<file path="src/rtl/tm1638_pkg.sv">
// Shared tm1638 constants: button count, default tick timing and the button-cell state type.
package tm1638_pkg;

    localparam int unsigned NUM_BUTTONS                 = 8;
    localparam int unsigned TICK_DIV_DEFAULT            = 1200;
    localparam int unsigned DEBOUNCE_TICKS_DEFAULT      = 100;
    localparam int unsigned REPEAT_DELAY_TICKS_DEFAULT  = 4000;
    localparam int unsigned REPEAT_PERIOD_TICKS_DEFAULT = 1000;

    typedef enum logic {
        BTN_STABLE   = 1'b0,
        BTN_CHANGING = 1'b1
    } btn_state_t;

    // Bits needed to hold 0..max_val, never less than one.
    function automatic int unsigned cnt_width(input int unsigned max_val);
        return (max_val < 1) ? 1 : $clog2(max_val + 1);
    endfunction

endpackage

</file>
<file path="src/rtl/tm1638_button_cell.sv">
// One button: synchronizer, debounce FSM and auto-repeat timer.
module tm1638_button_cell
    import tm1638_pkg::*;
#(
    parameter int unsigned DEBOUNCE_TICKS      = DEBOUNCE_TICKS_DEFAULT,
    parameter int unsigned REPEAT_DELAY_TICKS  = REPEAT_DELAY_TICKS_DEFAULT,
    parameter int unsigned REPEAT_PERIOD_TICKS = REPEAT_PERIOD_TICKS_DEFAULT
) (
    input  logic CLK,
    input  logic RST_IN,
    input  logic tick,
    input  logic button_raw,
    output logic level,
    output logic press_c,
    output logic press_pulse,
    output logic release_pulse,
    output logic repeat_pulse
);

    localparam int unsigned DEB_W   = cnt_width(DEBOUNCE_TICKS);
    localparam int unsigned REP_MAX = (REPEAT_DELAY_TICKS > REPEAT_PERIOD_TICKS) ?
                                      REPEAT_DELAY_TICKS : REPEAT_PERIOD_TICKS;
    localparam int unsigned REP_W   = cnt_width(REP_MAX);

    logic             sync_meta;
    logic             sync_bit;
    btn_state_t       state;
    logic [DEB_W-1:0] deb_cnt;
    logic [REP_W-1:0] rep_cnt;
    logic             rep_armed;

    logic [DEB_W-1:0] deb_next_c;
    logic [REP_W-1:0] rep_next_c;
    logic [REP_W-1:0] rep_term_c;
    logic             flip_c;

    // Flip happens on the tick that completes the debounce interval of an unbroken difference.
    always_comb begin
        deb_next_c = deb_cnt + DEB_W'(1);
        rep_next_c = rep_cnt + REP_W'(1);
        rep_term_c = rep_armed ? REP_W'(REPEAT_PERIOD_TICKS) : REP_W'(REPEAT_DELAY_TICKS);
        flip_c     = (state == BTN_CHANGING) && (sync_bit != level) && tick &&
                     (deb_next_c == DEB_W'(DEBOUNCE_TICKS));
        press_c    = flip_c && !level;
    end

    always_ff @(posedge CLK) begin
        if (RST_IN) begin
            sync_meta     <= 1'b0;
            sync_bit      <= 1'b0;
            state         <= BTN_STABLE;
            deb_cnt       <= '0;
            rep_cnt       <= '0;
            rep_armed     <= 1'b0;
            level         <= 1'b0;
            press_pulse   <= 1'b0;
            release_pulse <= 1'b0;
            repeat_pulse  <= 1'b0;
        end else begin
            sync_meta     <= button_raw;
            sync_bit      <= sync_meta;
            press_pulse   <= 1'b0;
            release_pulse <= 1'b0;
            repeat_pulse  <= 1'b0;

            case (state)
                BTN_STABLE: begin
                    deb_cnt <= '0;
                    if (sync_bit != level) state <= BTN_CHANGING;
                end
                BTN_CHANGING: begin
                    if (sync_bit == level) begin
                        state   <= BTN_STABLE;
                        deb_cnt <= '0;
                    end else if (flip_c) begin
                        state         <= BTN_STABLE;
                        deb_cnt       <= '0;
                        level         <= ~level;
                        press_pulse   <= ~level;
                        release_pulse <= level;
                        repeat_pulse  <= ~level;
                    end else if (tick) begin
                        deb_cnt <= deb_next_c;
                    end
                end
                default: state <= BTN_STABLE;
            endcase

            // Repeat timer restarts on any flip; a repeat landing on the release tick is dropped.
            if (flip_c) begin
                rep_cnt   <= '0;
                rep_armed <= 1'b0;
            end else if (level && tick) begin
                if (rep_next_c == rep_term_c) begin
                    repeat_pulse <= 1'b1;
                    rep_cnt      <= '0;
                    rep_armed    <= 1'b1;
                end else begin
                    rep_cnt <= rep_next_c;
                end
            end
        end
    end

endmodule

</file>
<file path="src/rtl/tm1638_button_filter.sv">
// Debounce and auto-repeat for the eight tm1638 key-scan bits, sharing one tick prescaler.
module tm1638_button_filter
    import tm1638_pkg::*;
#(
    parameter int unsigned TICK_DIV            = TICK_DIV_DEFAULT,
    parameter int unsigned DEBOUNCE_TICKS      = DEBOUNCE_TICKS_DEFAULT,
    parameter int unsigned REPEAT_DELAY_TICKS  = REPEAT_DELAY_TICKS_DEFAULT,
    parameter int unsigned REPEAT_PERIOD_TICKS = REPEAT_PERIOD_TICKS_DEFAULT
) (
    input  logic                   CLK,
    input  logic                   RST_IN,
    input  logic [NUM_BUTTONS-1:0] BUTTONS_IN,
    output logic [NUM_BUTTONS-1:0] BUTTONS_OUT,
    output logic [NUM_BUTTONS-1:0] PRESS,
    output logic [NUM_BUTTONS-1:0] RELEASE,
    output logic [NUM_BUTTONS-1:0] REPEAT,
    output logic                   ANY_PRESS
);

    localparam int unsigned PRE_W = cnt_width(TICK_DIV - 1);

    logic [PRE_W-1:0]       pre_cnt;
    logic                   tick;
    logic [NUM_BUTTONS-1:0] press_vec_c;

    // Tick is high for the one cycle in which the prescaler sits at 0 after wrapping.
    always_ff @(posedge CLK) begin
        if (RST_IN) begin
            pre_cnt <= '0;
            tick    <= 1'b0;
        end else begin
            tick    <= (pre_cnt == PRE_W'(TICK_DIV - 1));
            pre_cnt <= (pre_cnt == PRE_W'(TICK_DIV - 1)) ? '0 : pre_cnt + PRE_W'(1);
        end
    end

    always_ff @(posedge CLK) begin
        if (RST_IN) ANY_PRESS <= 1'b0;
        else        ANY_PRESS <= |press_vec_c;
    end

    for (genvar i = 0; i < NUM_BUTTONS; i++) begin : g_cell
        tm1638_button_cell #(
            .DEBOUNCE_TICKS      (DEBOUNCE_TICKS),
            .REPEAT_DELAY_TICKS  (REPEAT_DELAY_TICKS),
            .REPEAT_PERIOD_TICKS (REPEAT_PERIOD_TICKS)
        ) u_cell (
            .CLK           (CLK),
            .RST_IN        (RST_IN),
            .tick          (tick),
            .button_raw    (BUTTONS_IN[i]),
            .level         (BUTTONS_OUT[i]),
            .press_c       (press_vec_c[i]),
            .press_pulse   (PRESS[i]),
            .release_pulse (RELEASE[i]),
            .repeat_pulse  (REPEAT[i])
        );
    end

endmodule
</file>
<file path="config.mk">
export PLATFORM = asap7
export DESIGN_NAME = tm1638_button_filter
export DESIGN_NICKNAME = d
export VERILOG_FILES = /design/src/rtl/tm1638_pkg.sv /design/src/rtl/tm1638_button_cell.sv /design/src/rtl/tm1638_button_filter.sv
export SDC_FILE = /design/constraint.sdc
export NUM_CORES = 1
export LEC_CHECK = 0
export ABC_AREA = 1
export BUFFER_PORTS_ARGS = -buffer_cell BUFx2_ASAP7_75t_R
export CORE_UTILIZATION = 53
export CORNER = WC
export DETAILED_ROUTE_END_ITERATION = 7
export PLACE_DENSITY = 0.73
export SLEW_MARGIN = 25
export SYNTH_ARGS = -nofsm -noshare
export SYNTH_HDL_FRONTEND = slang
export SYNTH_SLANG_ARGS = --single-unit
</file>
<file path="constraint.sdc">
# times in ps, capacitances in fF
create_clock -name CLK -period 574 [get_ports CLK]
set_input_delay 172.2 -clock CLK [delete_from_list [all_inputs] [get_ports CLK]]
set_output_delay 172.2 -clock CLK [all_outputs]
set_load 2 [all_outputs]
</file>
# == Yosys cells after proc, flatten, opt, wreduce, memory -nomap -nowiden ==
# Index checks and enable logic that the tools add are counted.
# classes
reduce_logical,82
eq_ne,41
addsub,17
bitwise_logic,32
n_mux,128
# ops
operator,count
two-way mux 12 bit,16
two-way mux 7 bit,24
case mux 7 bit (2 select lines),8
"adder 12 x 1 -> 12 bit, second input constant",8
equality test 12 bit,8
two-way mux 1 bit,72
"adder 7 x 1 -> 7 bit, second input constant",8
"equality test 7 bit, second input constant",8
logical AND 1 bit,40
"!= test 4 bit, second input constant",8
NOT 1 bit,32
OR reduction 4 bit,8
AND reduction 3 bit,8
OR reduction 2 bit,9
case mux 1 bit (2 select lines),8
AND reduction 2 bit,8
"adder 11 x 1 -> 11 bit, second input constant",1
"equality test 11 bit, second input constant",1
equality test 1 bit,8
zero test 1 bit,8
!= test 1 bit,8
OR reduction 8 bit,1
# totals
out_inout_bits,33
wordCells,383
register_bits,229
input_bits,10

# == Longest topological paths before layout ==
# Gate-level depths: netlist (run 1).
# depth
depth_word,10
depth_mapped,12
mapped_depth_nobuf,12

# == Modules after synthesis ==
# From an unflattened synthesis (run 1), not the netlist that was laid out.
# hier_totals
hier_cells,1644
area_unflattened_um2,201.058
# modules_own_cells
module,area_each_um2,n_inst,cells_per_inst,seq_area_each_um2
tm1638_button_cell at g_cell[0].u_cell ...,23.722,6,197,7.873
tm1638_button_cell at g_cell[6].u_cell,24.276,1,191,7.873
tm1638_button_cell at g_cell[7].u_cell,24.159,1,192,7.873
tm1638_button_filter,10.293,1,79,3.791

# == Worst setup path before layout (run 1) ==
# No wires, ideal clock.
# synth_path
kind,register to register
from,reg g_cell[0].u_cell.rep_cnt[1]
to,reg g_cell[0].u_cell.rep_cnt[8]
slack_ps,114.9
path_buffers,0
stages_incl_launch_ff,9
t_required_ps,545.6
arrival_time_ps,430.6
setup_time_ps,28.4
period_less_slack_ps,459.1
path_cell_list,DFFHQNx1 NOR2x2 NAND2x2 NOR2x2 NAND3x1 XNOR2x2 AO21x2 NAND3x1 AND2x2
# synth_via
elab_chain_cells,3
# synth_lines
item,line,rtl
start: declaration,tm1638_button_cell.sv:29,logic [REP_W-1:0] rep_cnt;
start signal: assignment,tm1638_button_cell.sv:99,rep_cnt <= rep_next_c;
adder 12 x 1 -> 12 bit (*),tm1638_button_cell.sv:40,rep_next_c = rep_cnt + REP_W'(1);
equality test 12 bit,tm1638_button_cell.sv:94,if (rep_next_c == rep_term_c) begin
two-way mux 12 bit (*),tm1638_button_cell.sv:94,
# Mark *: on every way between the ends. The rest lies on a longest branch, timed or not.
# A chain may end at the register's enable or synchronous reset.

# == Worst setup path after layout (run 1) ==
# layout_path
from,reg g_cell[0].u_cell.level
to,out BUTTONS_OUT[0]
# layout_lines
item,line,rtl
start: declaration,tm1638_button_cell.sv:13,"output logic level,"
start signal: assignment,tm1638_button_cell.sv:78,level <= ~level;
end: declaration,tm1638_button_filter.sv:13,"output logic [NUM_BUTTONS-1:0] BUTTONS_OUT,"
# No word-level cell between the ends.

==> results_dict.tcl, run 1 <==
set metrics [dict create \
    crit_chain "INVx2 > BUFx2" \
    tightestPinTransition_ps 183 \
    pwr-share-clk 0.450 \
    slowest_stage "DFFHQNx1" \
    seqPwrFrac 0.526 \
    die_area_sq_um 452 \
    final.period_utilization 0.933 \
    hold_path_class "input port to flop" \
    cp_max_fo 11 \
    powerDensity_nw_per_um2 3450 \
    vias 12300 \
    layout-drive-gt1-share 0.249 \
    final_cells 1787 \
    synth_fp_nets 1616 \
    post-route-drc-count 0 \
    ys_types 38 \
    maxSlewHeadroom 0.427 \
    synth_top_area_frac 0.340 \
    multi_input_area_sq_um 113 \
    postCtsHoldBufs 0 \
    critPathRequiredTime_ps 402 \
    initial_core_util 0.533 \
    die_x_um 21.3 \
    dr_wl_m4_um 199 \
    ys_ff_latch 229 \
    grt_max_degree 30 \
    async_flop_share 0 \
    yosysWarnings 1 \
    grt.overflow.total 0 \
    crit_arrival_ps 364 \
    nNetsFinal 1636 \
    antenna_cells 0 \
    mostFrequentLayoutCell "DFFHQNx1" \
    n_fill_cell 1910 \
    rsz0062_at_grt "no" \
    netlist_instances 1606 \
    via_per_inst 6.86 \
    cts.sinks 229 \
    critical-path-top-delay-family "flip-flops" \
    grtUsageTotal 0.0829 \
    synthTopCellsByArea "DFFHQNx1, NOR2x1, OAI21x1" \
    ios 43 \
    design_power_total_uw 715 \
    max_freq_ghz 1.87 \
    synthFlopType "DFFHQNx1" \
    dp_hpwl_um 2260 \
    post_drt_wl_per_cell_um 1.72 \
    routed-wl-m3_um 1540 \
    clk_pin_slew_ps 22 \
    register_area_sq_um 66.8 \
    syn_area_sq_um 197 \
    finalHoldWorstSlack_ps 53.5 \
    tns_ps 0 \
    worst_setup_path_start_kind "flop" \
    cts_resized 1 \
    postCtsSetupRepairBufs 0 \
    fin_skew_ps 11.5 \
    p_leak_nw 2680 \
    ir_drop_v 0.00165 \
    dp_cells 1736 \
    wl_um 3080 \
    coreArea_sq_um 369 \
    die_y_um 21.3 \
    clockBufferDepth 3 \
    post-route-min-period_ps 536 \
    drt-pass1-iter-count 4 \
    switching_power_uw 145 \
    p_int_uw 567 \
    htreeDepth 1 \
    cts_root_buffer "BUFx4" \
    synth_area_per_cell_sq_um 0.122 \
    most-common-layout-cells "DFFHQNx1, INVx1, NOR2x1, NAND2x1, AO21x1" \
    grt_pass1_vias 11800 \
    wl_m2_um 1270 \
    synth_area_leader_cell "DFFHQNx1" \
    core.rowCount 71 \
    syn_to_final_growth_pct 5.53 \
    grt_pass1_wl_um 5210 \
    fin_util 0.563 \
    slew_viol_final 0 \
    top_layer_used "M5" \
    tritoncts "built" \
    end_kind "output port" \
    hold_viol_final 0 \
    maxCapViolCount 0 \
    cts_inserted_buffers 30 \
    setup_viol_count_final 0 \
    outcome "complete, no violations" \
    drt-initial-drc-count 158 \
    portBuffers 42 \
    cp.buffers_inverters 2 \
    path_class "flop to output port" \
    antenna_left 0 \
    switching_share 0.202 \
    synth_seq_area_share 0.340 \
    clk-insertion-delay-late_ps 150 \
    comb_power_share 0.024 \
    critPathMaxStageDelay_ps 110 \
    gp_congestion 0.563 \
]
## layout make-up
class | count | share of cell area
Clock buffer | 50 | 0.0362
Clock inverter | 1 | 0.000352
Inverter | 239 | 0.0530
Multi-Input combinational cell | 1063 | 0.545
Sequential cell | 229 | 0.322
Tap cell | 142 | 0.0200
Timing Repair Buffer | 63 | 0.0232
## cell usage after synthesis, types with 3 or more instances
library cell	number
DFFHQNx1	229
INVx1	218
NOR2x1	159
NAND2x1	125
AO21x1	112
OAI21x1	107
AND2x2	103
AOI21x1	102
AND3x1	97
BUFx2	70
XOR2x2	66
NOR2x2	34
NAND3x1	30
OR3x1	26
NAND2x2	21
XNOR2x2	15
AND4x1	14
INVx2	12
OA21x2	9
INVx3	8
OA211x2	7
OR2x2	6
OR4x1	6
AND2x4	5
AOI211x1	5
NOR3x1	4
BUFx3	3
NAND3x2	3
## through the flow
step / area [sq um] / worst slack, ps
after floorplan: 197 / 115
after global placement: 200 / 102
after detailed placement: 200 / 91.5
after CTS: 207 / 31.2
after global routing: 207 / 13.9
final: 207 / 38.2
## final timing paths
kind	to	slack, ps	startpoint	cells past startpoint
max	BUTTONS_OUT[0]	38	g_cell[0].u_cell.level	2
min	g_cell[5].u_cell.sync_meta	53	BUTTONS_IN[5]	2
max reg2reg	g_cell[0].u_cell.rep_cnt[3]	88	g_cell[0].u_cell.rep_cnt[1]	9
min reg2reg	g_cell[2].u_cell.sync_bit	67	g_cell[2].u_cell.sync_meta	1
## layer usage
metal,up-vias,GRT usage
M1,5120,-
M2,6643,0.193
M3,432,0.176
M4,69,0.0177
M5,0,0.0139
M6,0,0
M7,-,0
## cells by family after synthesis
group                     after synthesis  share of synthesized area
AOI/OAI and AO/OA                     345                      0.189
xor gates and xnor gates               83                     0.0679
buffers and inverters                 314                     0.0849
DFF                                   229                      0.340
and+or+nand+nor                       635                      0.318
## power groups by stage
stage | Sequential (mW) | Clock, mW | Combinational, mW
2_1_floorplan | 0.388 | 0 | 0.0149
3_3_place_gp | 0.388 | 0 | 0.0173
3_5_place_dp | 0.388 | 0 | 0.0174
4_1_cts | 0.376 | 0.327 | 0.0174
5_1_grt | 0.375 | 0.341 | 0.0180
6_report | 0.376 | 0.322 | 0.0171
## flip-flops by register name, indices dropped and copies added (netlist names)
name	count
g_cell.u_cell.rep_cnt	96
g_cell.u_cell.deb_cnt	56
pre_cnt	11
g_cell.u_cell.level	8
g_cell.u_cell.press_pulse	8
g_cell.u_cell.release_pulse	8
g_cell.u_cell.rep_armed	8
g_cell.u_cell.repeat_pulse	8
g_cell.u_cell.state	8
g_cell.u_cell.sync_bit	8
g_cell.u_cell.sync_meta	8
ANY_PRESS	1
tick	1
Power figures use the tool's default switching activity.
==> inputs of run 2 (changes only) <==
--- a/config.mk
+++ b/config.mk
@@ -7,6 +7,8 @@
 export LEC_CHECK = 0
 export ABC_AREA = 1
 export BUFFER_PORTS_ARGS = -buffer_cell BUFx2_ASAP7_75t_R
+export CAP_MARGIN = 10
+export CORE_MARGIN = 1.2
 export CORE_UTILIZATION = 53
 export CORNER = WC
 export DETAILED_ROUTE_END_ITERATION = 7
@@ -14,4 +16,6 @@
 export SLEW_MARGIN = 25
 export SYNTH_ARGS = -nofsm -noshare
 export SYNTH_HDL_FRONTEND = slang
+export SYNTH_HIERARCHICAL = 1
+export SYNTH_MINIMUM_KEEP_SIZE = 0
 export SYNTH_SLANG_ARGS = --single-unit
==> run 2 against run 1 <==
Effect of this change:
- synthesized cell count rose by 2.4%
- first-iteration DRC count rose by 39%
- fmax barely moved
- clock skew rose by 3.1 ps
- global-route usage fell by 0.48 points
- largest power group unchanged
- critical endpoint is now BUTTONS_OUT[2]
- highest routed layer unchanged
- register-to-register slack got worse by 11 ps
- hold slack got worse by 0.35 ps
- cell count rose by 4.0%
==> results_dict.tcl, run 2 <==
set metrics [dict create \
    core.rowCount 71 \
    coreArea_sq_um 372 \
    async_flop_share 0 \
    fin_skew_ps 14.7 \
    synth_area_per_cell_sq_um 0.122 \
    regMostFlops "g_cell.u_cell/rep_cnt" \
    ys_ff_latch 229 \
    end_kind "output port" \
    largest_reg_flops 96 \
    yosysWarnings 40 \
    p_leak_nw 2750 \
    routed-wl-m3_um 1560 \
    htreeDepth 1 \
    ys_types 37 \
    antenna_cells 0 \
    dp_hpwl_um 2340 \
    layout-drive-gt1-share 0.238 \
    netlist_instances 1644 \
    grtUsageTotal 0.0781 \
    synth_top_area_frac 0.332 \
    most-common-layout-cells "INVx1, DFFHQNx1, NOR2x1, OAI21x1, AND2x2" \
    cts_inserted_buffers 28 \
    reg2reg_depth 8 \
    yosysMostFrequentCell "INVx1" \
    tns_ps 0 \
    min_to "g_cell[2].u_cell/sync_meta" \
    slowest_stage "DFFHQNx1" \
    vias 12300 \
    tritoncts "built" \
    critPathMaxStageDelay_ps 111 \
    grt_pass1_vias 11900 \
    nNetsFinal 1709 \
    synthTopCellsByArea "DFFHQNx1, NOR2x1, OAI21x1" \
    synth_area_leader_cell "DFFHQNx1" \
    die_area_sq_um 479 \
    maxSlewHeadroom 0.371 \
    portBuffers 42 \
    reg2reg_to "g_cell[4].u_cell/state" \
    mostFrequentLayoutCell "INVx1" \
    drt-pass1-iter-count 4 \
    post-route-drc-count 0 \
    holdPathStages 2 \
    tightestPinTransition_ps 201 \
    ios 43 \
    die_x_um 21.9 \
    syn_to_final_growth_pct 6.27 \
    wl_m2_um 1270 \
    rsz0062_at_grt "no" \
    outcome "complete, no violations" \
    path_class "flop to output port" \
    register_area_sq_um 66.8 \
    critPathRequiredTime_ps 402 \
    synth_fp_nets 1654 \
    wl_um 3070 \
    grt_max_degree 39 \
    clk_pin_slew_ps 24 \
    post-route-min-period_ps 536 \
    max_freq_ghz 1.87 \
    gp_congestion 0.560 \
    postCtsSetupRepairBufs 0 \
    r2r-start "g_cell[4].u_cell/deb_cnt[0]" \
    multi_input_area_sq_um 118 \
    synth_comb_area_leader "simple AND/OR/NAND/NOR gates" \
    grt_pass1_wl_um 5250 \
    synthTopCellsByCount "INVx1, DFFHQNx1, NOR2x1" \
    cp_max_fo 11 \
    die_y_um 21.9 \
    drt-initial-drc-count 219 \
    cts.sinks 229 \
    hold_path_class "input port to flop" \
    maxCapViolCount 0 \
    top_regs "g_cell.u_cell/rep_cnt x96, g_cell.u_cell/deb_cnt x56, pre_cnt x11" \
    yosys.area_share.adder 0 \
    fin_util 0.575 \
    clk-insertion-delay-late_ps 150 \
    min-delay-start "BUTTONS_IN[2]" \
    syn_area_sq_um 201 \
    clockBufferDepth 3 \
    initial_core_util 0.541 \
    powerDensity_nw_per_um2 3300 \
    synth_xor_area_frac 0.0630 \
    cts_root_buffer "BUFx4" \
    synth_simple_gate_area_share 0.331 \
    antenna_left 0 \
    synthFlopType "DFFHQNx1" \
    hold_viol_final 0 \
    post_drt_wl_per_cell_um 1.65 \
    ir_drop_v 0.00232 \
    synth-compound-area-share 0.193 \
    setup_viol_count_final 0 \
    n_fill_cell 1948 \
    crit_chain "INVx2 > BUFx2" \
    crit_arrival_ps 363 \
    grt.overflow.total 0 \
    synth_seq_area_share 0.332 \
    r2r_slack_ps 77 \
    via_per_inst 6.63 \
    worst_setup_path_start_kind "flop" \
    dr_wl_m4_um 173 \
    slew_viol_final 0 \
    final.period_utilization 0.933 \
]
-- run 2: cell types whose count changed after synthesis, moves of 13 or more --
cell     before  now
AND2x2      103  119
AND3x1       97   79
AOI21x1     102  117
BUFx2        70   24
INVx1       218  254
NAND2x1     125   78
NOR2x1      159  216
OAI21x1     107  120
XOR2x2       66   52
-- run 2: worst max-delay path, delay by kind of cell, from the launching register on --
family | cells | cell delay [ps]
buf+inv | 2 | 101
flops | 1 | 111
-- run 2: worst max path at each step --
stage,startpoint,endpoint,slack [ps],depth (start not counted)
floorplan,tick,g_cell[0].u_cell/rep_cnt[10],129,8
global placement,g_cell[4].u_cell/deb_cnt[0],g_cell[4].u_cell/state,93,8
detailed placement,g_cell[4].u_cell/deb_cnt[0],g_cell[4].u_cell/rep_cnt[9],85,8
CTS,g_cell[3].u_cell/level,BUTTONS_OUT[3],0.9,2
global route,g_cell[2].u_cell/level,BUTTONS_OUT[2],11,2
finish,g_cell[2].u_cell/level,BUTTONS_OUT[2],38,2
-- run 2: kinds of logic (layout without fill, tap and decap cells) --
kind of cell           count (synthesis)  in the layout
flip-flops                           229            229
AND/OR/NAND/NOR                      662            662
AO/OA/AOI/OAI                        362            362
buffers and inverters                313            385
XOR/XNOR                              78             78
-- run 2: through the flow --
stage	hold slack, ps	cells	power, mW	setup slack, ps	instance area [sq um]
6_report	53.1	1858	0.706	38.3	214
3_5_place_dp	72.7	1811	0.406	85.3	206
3_3_place_gp	72.7	1811	0.406	93.4	206
4_1_cts	45.2	1858	0.712	0.950	214
5_1_grt	37.2	1858	0.726	10.8	214
2_1_floorplan	70.2	1644	0.403	129	201
-- run 2: routing by layer --
| layer | share of wire | vias up | global-route usage |
|---|---|---|---|
| M7 | 0 | - | 0 |
| M5 | 0.022 | 0 | 0.0156 |
| M4 | 0.056 | 60 | 0.0138 |
| M6 | 0 | 0 | 0 |
| M3 | 0.51 | 325 | 0.166 |
| M1 | - | 5313 | - |
| M2 | 0.41 | 6621 | 0.183 |
-- run 2: area by class of cell --
cell class | instances | area share
multi-input combinational | 1102 | 0.553
sequential | 229 | 0.313
inverter | 274 | 0.0589
clock buffer | 46 | 0.0336
timing repair buffer | 64 | 0.0223
tap | 142 | 0.0194
clock inverter | 1 | 0.000341
-- run 2: power breakdown --
group	total, mW	internal, mW	leakage [nW]	switching [mW]
Sequential	0.376	0.374	579	0.00127
Combinational	0.0169	0.00469	2040	0.0101
Clock	0.313	0.185	135	0.128
Total	0.706	0.564	2750	0.139
-- run 2: timing repair --
item / 4_1_cts / 5_1_grt
gates resized for setup: 2 / 2
cloned: 0 / 0
hold buffers: 0 / 0
endpoints found under the setup margin: 2 / 2
hold endpoints to repair: 0 / 0
==> inputs of run 3 (changes only) <==
--- a/config.mk
+++ b/config.mk
@@ -5,7 +5,6 @@
 export SDC_FILE = /design/constraint.sdc
 export NUM_CORES = 1
 export LEC_CHECK = 0
-export ABC_AREA = 1
 export BUFFER_PORTS_ARGS = -buffer_cell BUFx2_ASAP7_75t_R
 export CAP_MARGIN = 10
 export CORE_MARGIN = 1.2
==> run 3 against run 2 <==
Effect of this change:
- total power rose by 5.8%
- synthesized area fell by 11%
- first-iteration DRC count rose by 49%
- clock skew rose by 2.6 ps
- non-clock buffer count rose by 26
- cell area fell by 11%
- hold slack got worse by 3.6 ps
- core utilization fell by 0.077 points
- setup slack got worse by 10 ps
- fmax fell by 1.9%
- routed wire length fell by 7.4%
- critical path type unchanged
- largest cell class unchanged
- highest routed layer unchanged
==> results_dict.tcl, run 3 <==
set metrics [dict create \
    hold_viol_final 0 \
    postCtsSetupRepairBufs 0 \
    crit_chain "INVx1 > BUFx2" \
    grt_max_degree 24 \
    gp_congestion 0.570 \
    antenna_cells 0 \
    yosysMostFrequentCell "DFFHQNx1" \
    clockBufferDepth 3 \
    r2r_slack_ps 32 \
    critPathMaxStageDelay_ps 103 \
    reg2reg_depth 7 \
    p_leak_nw 2530 \
    end_kind "output port" \
    final.period_utilization 0.951 \
    design_power_total_uw 747 \
    slowest_stage "DFFHQNx1" \
    yosysWarnings 40 \
    antenna_left 0 \
    critPathRequiredTime_ps 402 \
    cts_inserted_buffers 29 \
    most-common-layout-cells "DFFHQNx1, INVx1, OR3x1, BUFx2, AND2x2" \
    die_x_um 20.7 \
    path_class "flop to output port" \
    ir_drop_v 0.00169 \
    syn_area_sq_um 178 \
    cts.sinks 229 \
    placed_cell_area_sq_um 182 \
    dp_cells 1550 \
    netlist_instances 1393 \
    largest_reg_flops 96 \
    top_regs "g_cell.u_cell/rep_cnt x96, g_cell.u_cell/deb_cnt x56, pre_cnt x11" \
    vias 11800 \
    outcome "complete, no violations" \
    post-route-drc-count 0 \
    tightestPinTransition_ps 204 \
    worst_setup_path_start_kind "flop" \
    post-route-min-period_ps 546 \
    tns_ps 0 \
    reg2reg_to "g_cell[1].u_cell/rep_armed" \
    final_cells 1599 \
    synth_seq_area_share 0.375 \
    via_per_inst 7.36 \
    nNetsFinal 1457 \
    synthTopCellsByArea "DFFHQNx1, OR3x1, AND2x2" \
    clk-insertion-delay-late_ps 153 \
    grt_pass1_vias 11000 \
    multi_input_area_sq_um 97.9 \
    maxSlewHeadroom 0.364 \
    fin_util 0.574 \
    cp.buffers_inverters 2 \
    critical-path-top-delay-family "buffers and inverters" \
    synthFlopType "DFFHQNx1" \
    setup_slack_ps 28.0 \
    n_fill_cell 1707 \
    ys_ff_latch 229 \
    grt_pass1_wl_um 4770 \
    synth_fp_nets 1403 \
    core.rowCount 67 \
    portBuffers 42 \
    synth_area_leader_cell "DFFHQNx1" \
    cts_resized 0 \
    drt-initial-drc-count 327 \
    coreArea_sq_um 330 \
    drt-pass1-iter-count 4 \
    design_area_sq_um 190 \
    layout-drive-gt1-share 0.300 \
    async_flop_share 0 \
    wl_um 2850 \
    max_freq_ghz 1.83 \
    synth_top_area_frac 0.375 \
    ys_types 39 \
    hold_path_class "input port to flop" \
    cts_root_buffer "BUFx4" \
    mostFrequentLayoutCell "DFFHQNx1" \
    pre_cts_ws_ps 43.5 \
    ios 43 \
    crit_arrival_ps 374 \
    finalHoldWorstSlack_ps 49.5 \
    min-delay-start "BUTTONS_IN[6]" \
    postCtsHoldBufs 0 \
    synthTopCellsByCount "DFFHQNx1, INVx1, OR3x1" \
    syn_to_final_growth_pct 6.48 \
    initial_core_util 0.539 \
    tritoncts "built" \
    maxCapViolCount 0 \
    holdPathStages 2 \
    regMostFlops "g_cell.u_cell/rep_cnt" \
    post_drt_wl_per_cell_um 1.78 \
    dp_hpwl_um 2020 \
    cp_max_fo 8 \
    setup_viol_count_final 0 \
    clk_pin_slew_ps 23 \
    powerDensity_nw_per_um2 3940 \
    min_to "g_cell[6].u_cell/sync_meta" \
    die_area_sq_um 430 \
    grt.overflow.total 0 \
    r2r-start "g_cell[1].u_cell/rep_cnt[1]" \
    slew_viol_final 0 \
    rsz0062_at_grt "no" \
    grtUsageTotal 0.0783 \
    synth_area_per_cell_sq_um 0.128 \
    fin_skew_ps 17.3 \
    die_y_um 20.7 \
    htreeDepth 1 \
    register_area_sq_um 66.8 \
]
[run 3: how the worst max path moves through the flow]
stage,from,slack [ps],depth (start not counted),end
final,g_cell[4].u_cell/level,28,2,BUTTONS_OUT[4]
after global routing,g_cell[5].u_cell/level,2,2,BUTTONS_OUT[5]
after CTS,g_cell[5].u_cell/level,21,2,BUTTONS_OUT[5]
after detailed placement,g_cell[0].u_cell/rep_cnt[1],44,7,g_cell[0].u_cell/rep_armed
after global placement,g_cell[4].u_cell/rep_cnt[1],52,7,g_cell[4].u_cell/rep_armed
after floorplan,g_cell[7].u_cell/rep_cnt[3],46,9,g_cell[7].u_cell/rep_cnt[10]
[run 3: layout make-up]
type                    count  area share
multi-input cells         941       0.516
flip-flops and latches    229       0.352
clock buffers              46      0.0378
inverters                 156      0.0362
repair buffers             90      0.0355
well taps                 134      0.0206
clock inverters             3     0.00138
[run 3: power by group]
group | internal, mW | switching (mW)
registers | 0.381 | 0.00648
logic | 0.0203 | 0.0209
clock network | 0.185 | 0.130
[run 3: layer usage]
layer / global-route usage / routed length [um] / vias to the layer above
M7: 0 / 0 / -
M6: 0 / 0 / 0
M5: 0.0157 / 76 / 0
M4: 0.0155 / 184 / 78
M3: 0.162 / 1390 / 465
M2: 0.186 / 1200 / 6326
M1: - / - / 4896
[run 3: cell families (layout without fill, tap and decap cells)]
family / after synthesis / count (layout) / share of synthesized area
DFF: 229 / 229 / 0.375
and+or+nand+nor: 614 / 614 / 0.326
AOI/OAI and AO/OA: 247 / 247 / 0.151
buffers and inverters: 223 / 295 / 0.0753
xor gates and xnor gates: 80 / 80 / 0.0730
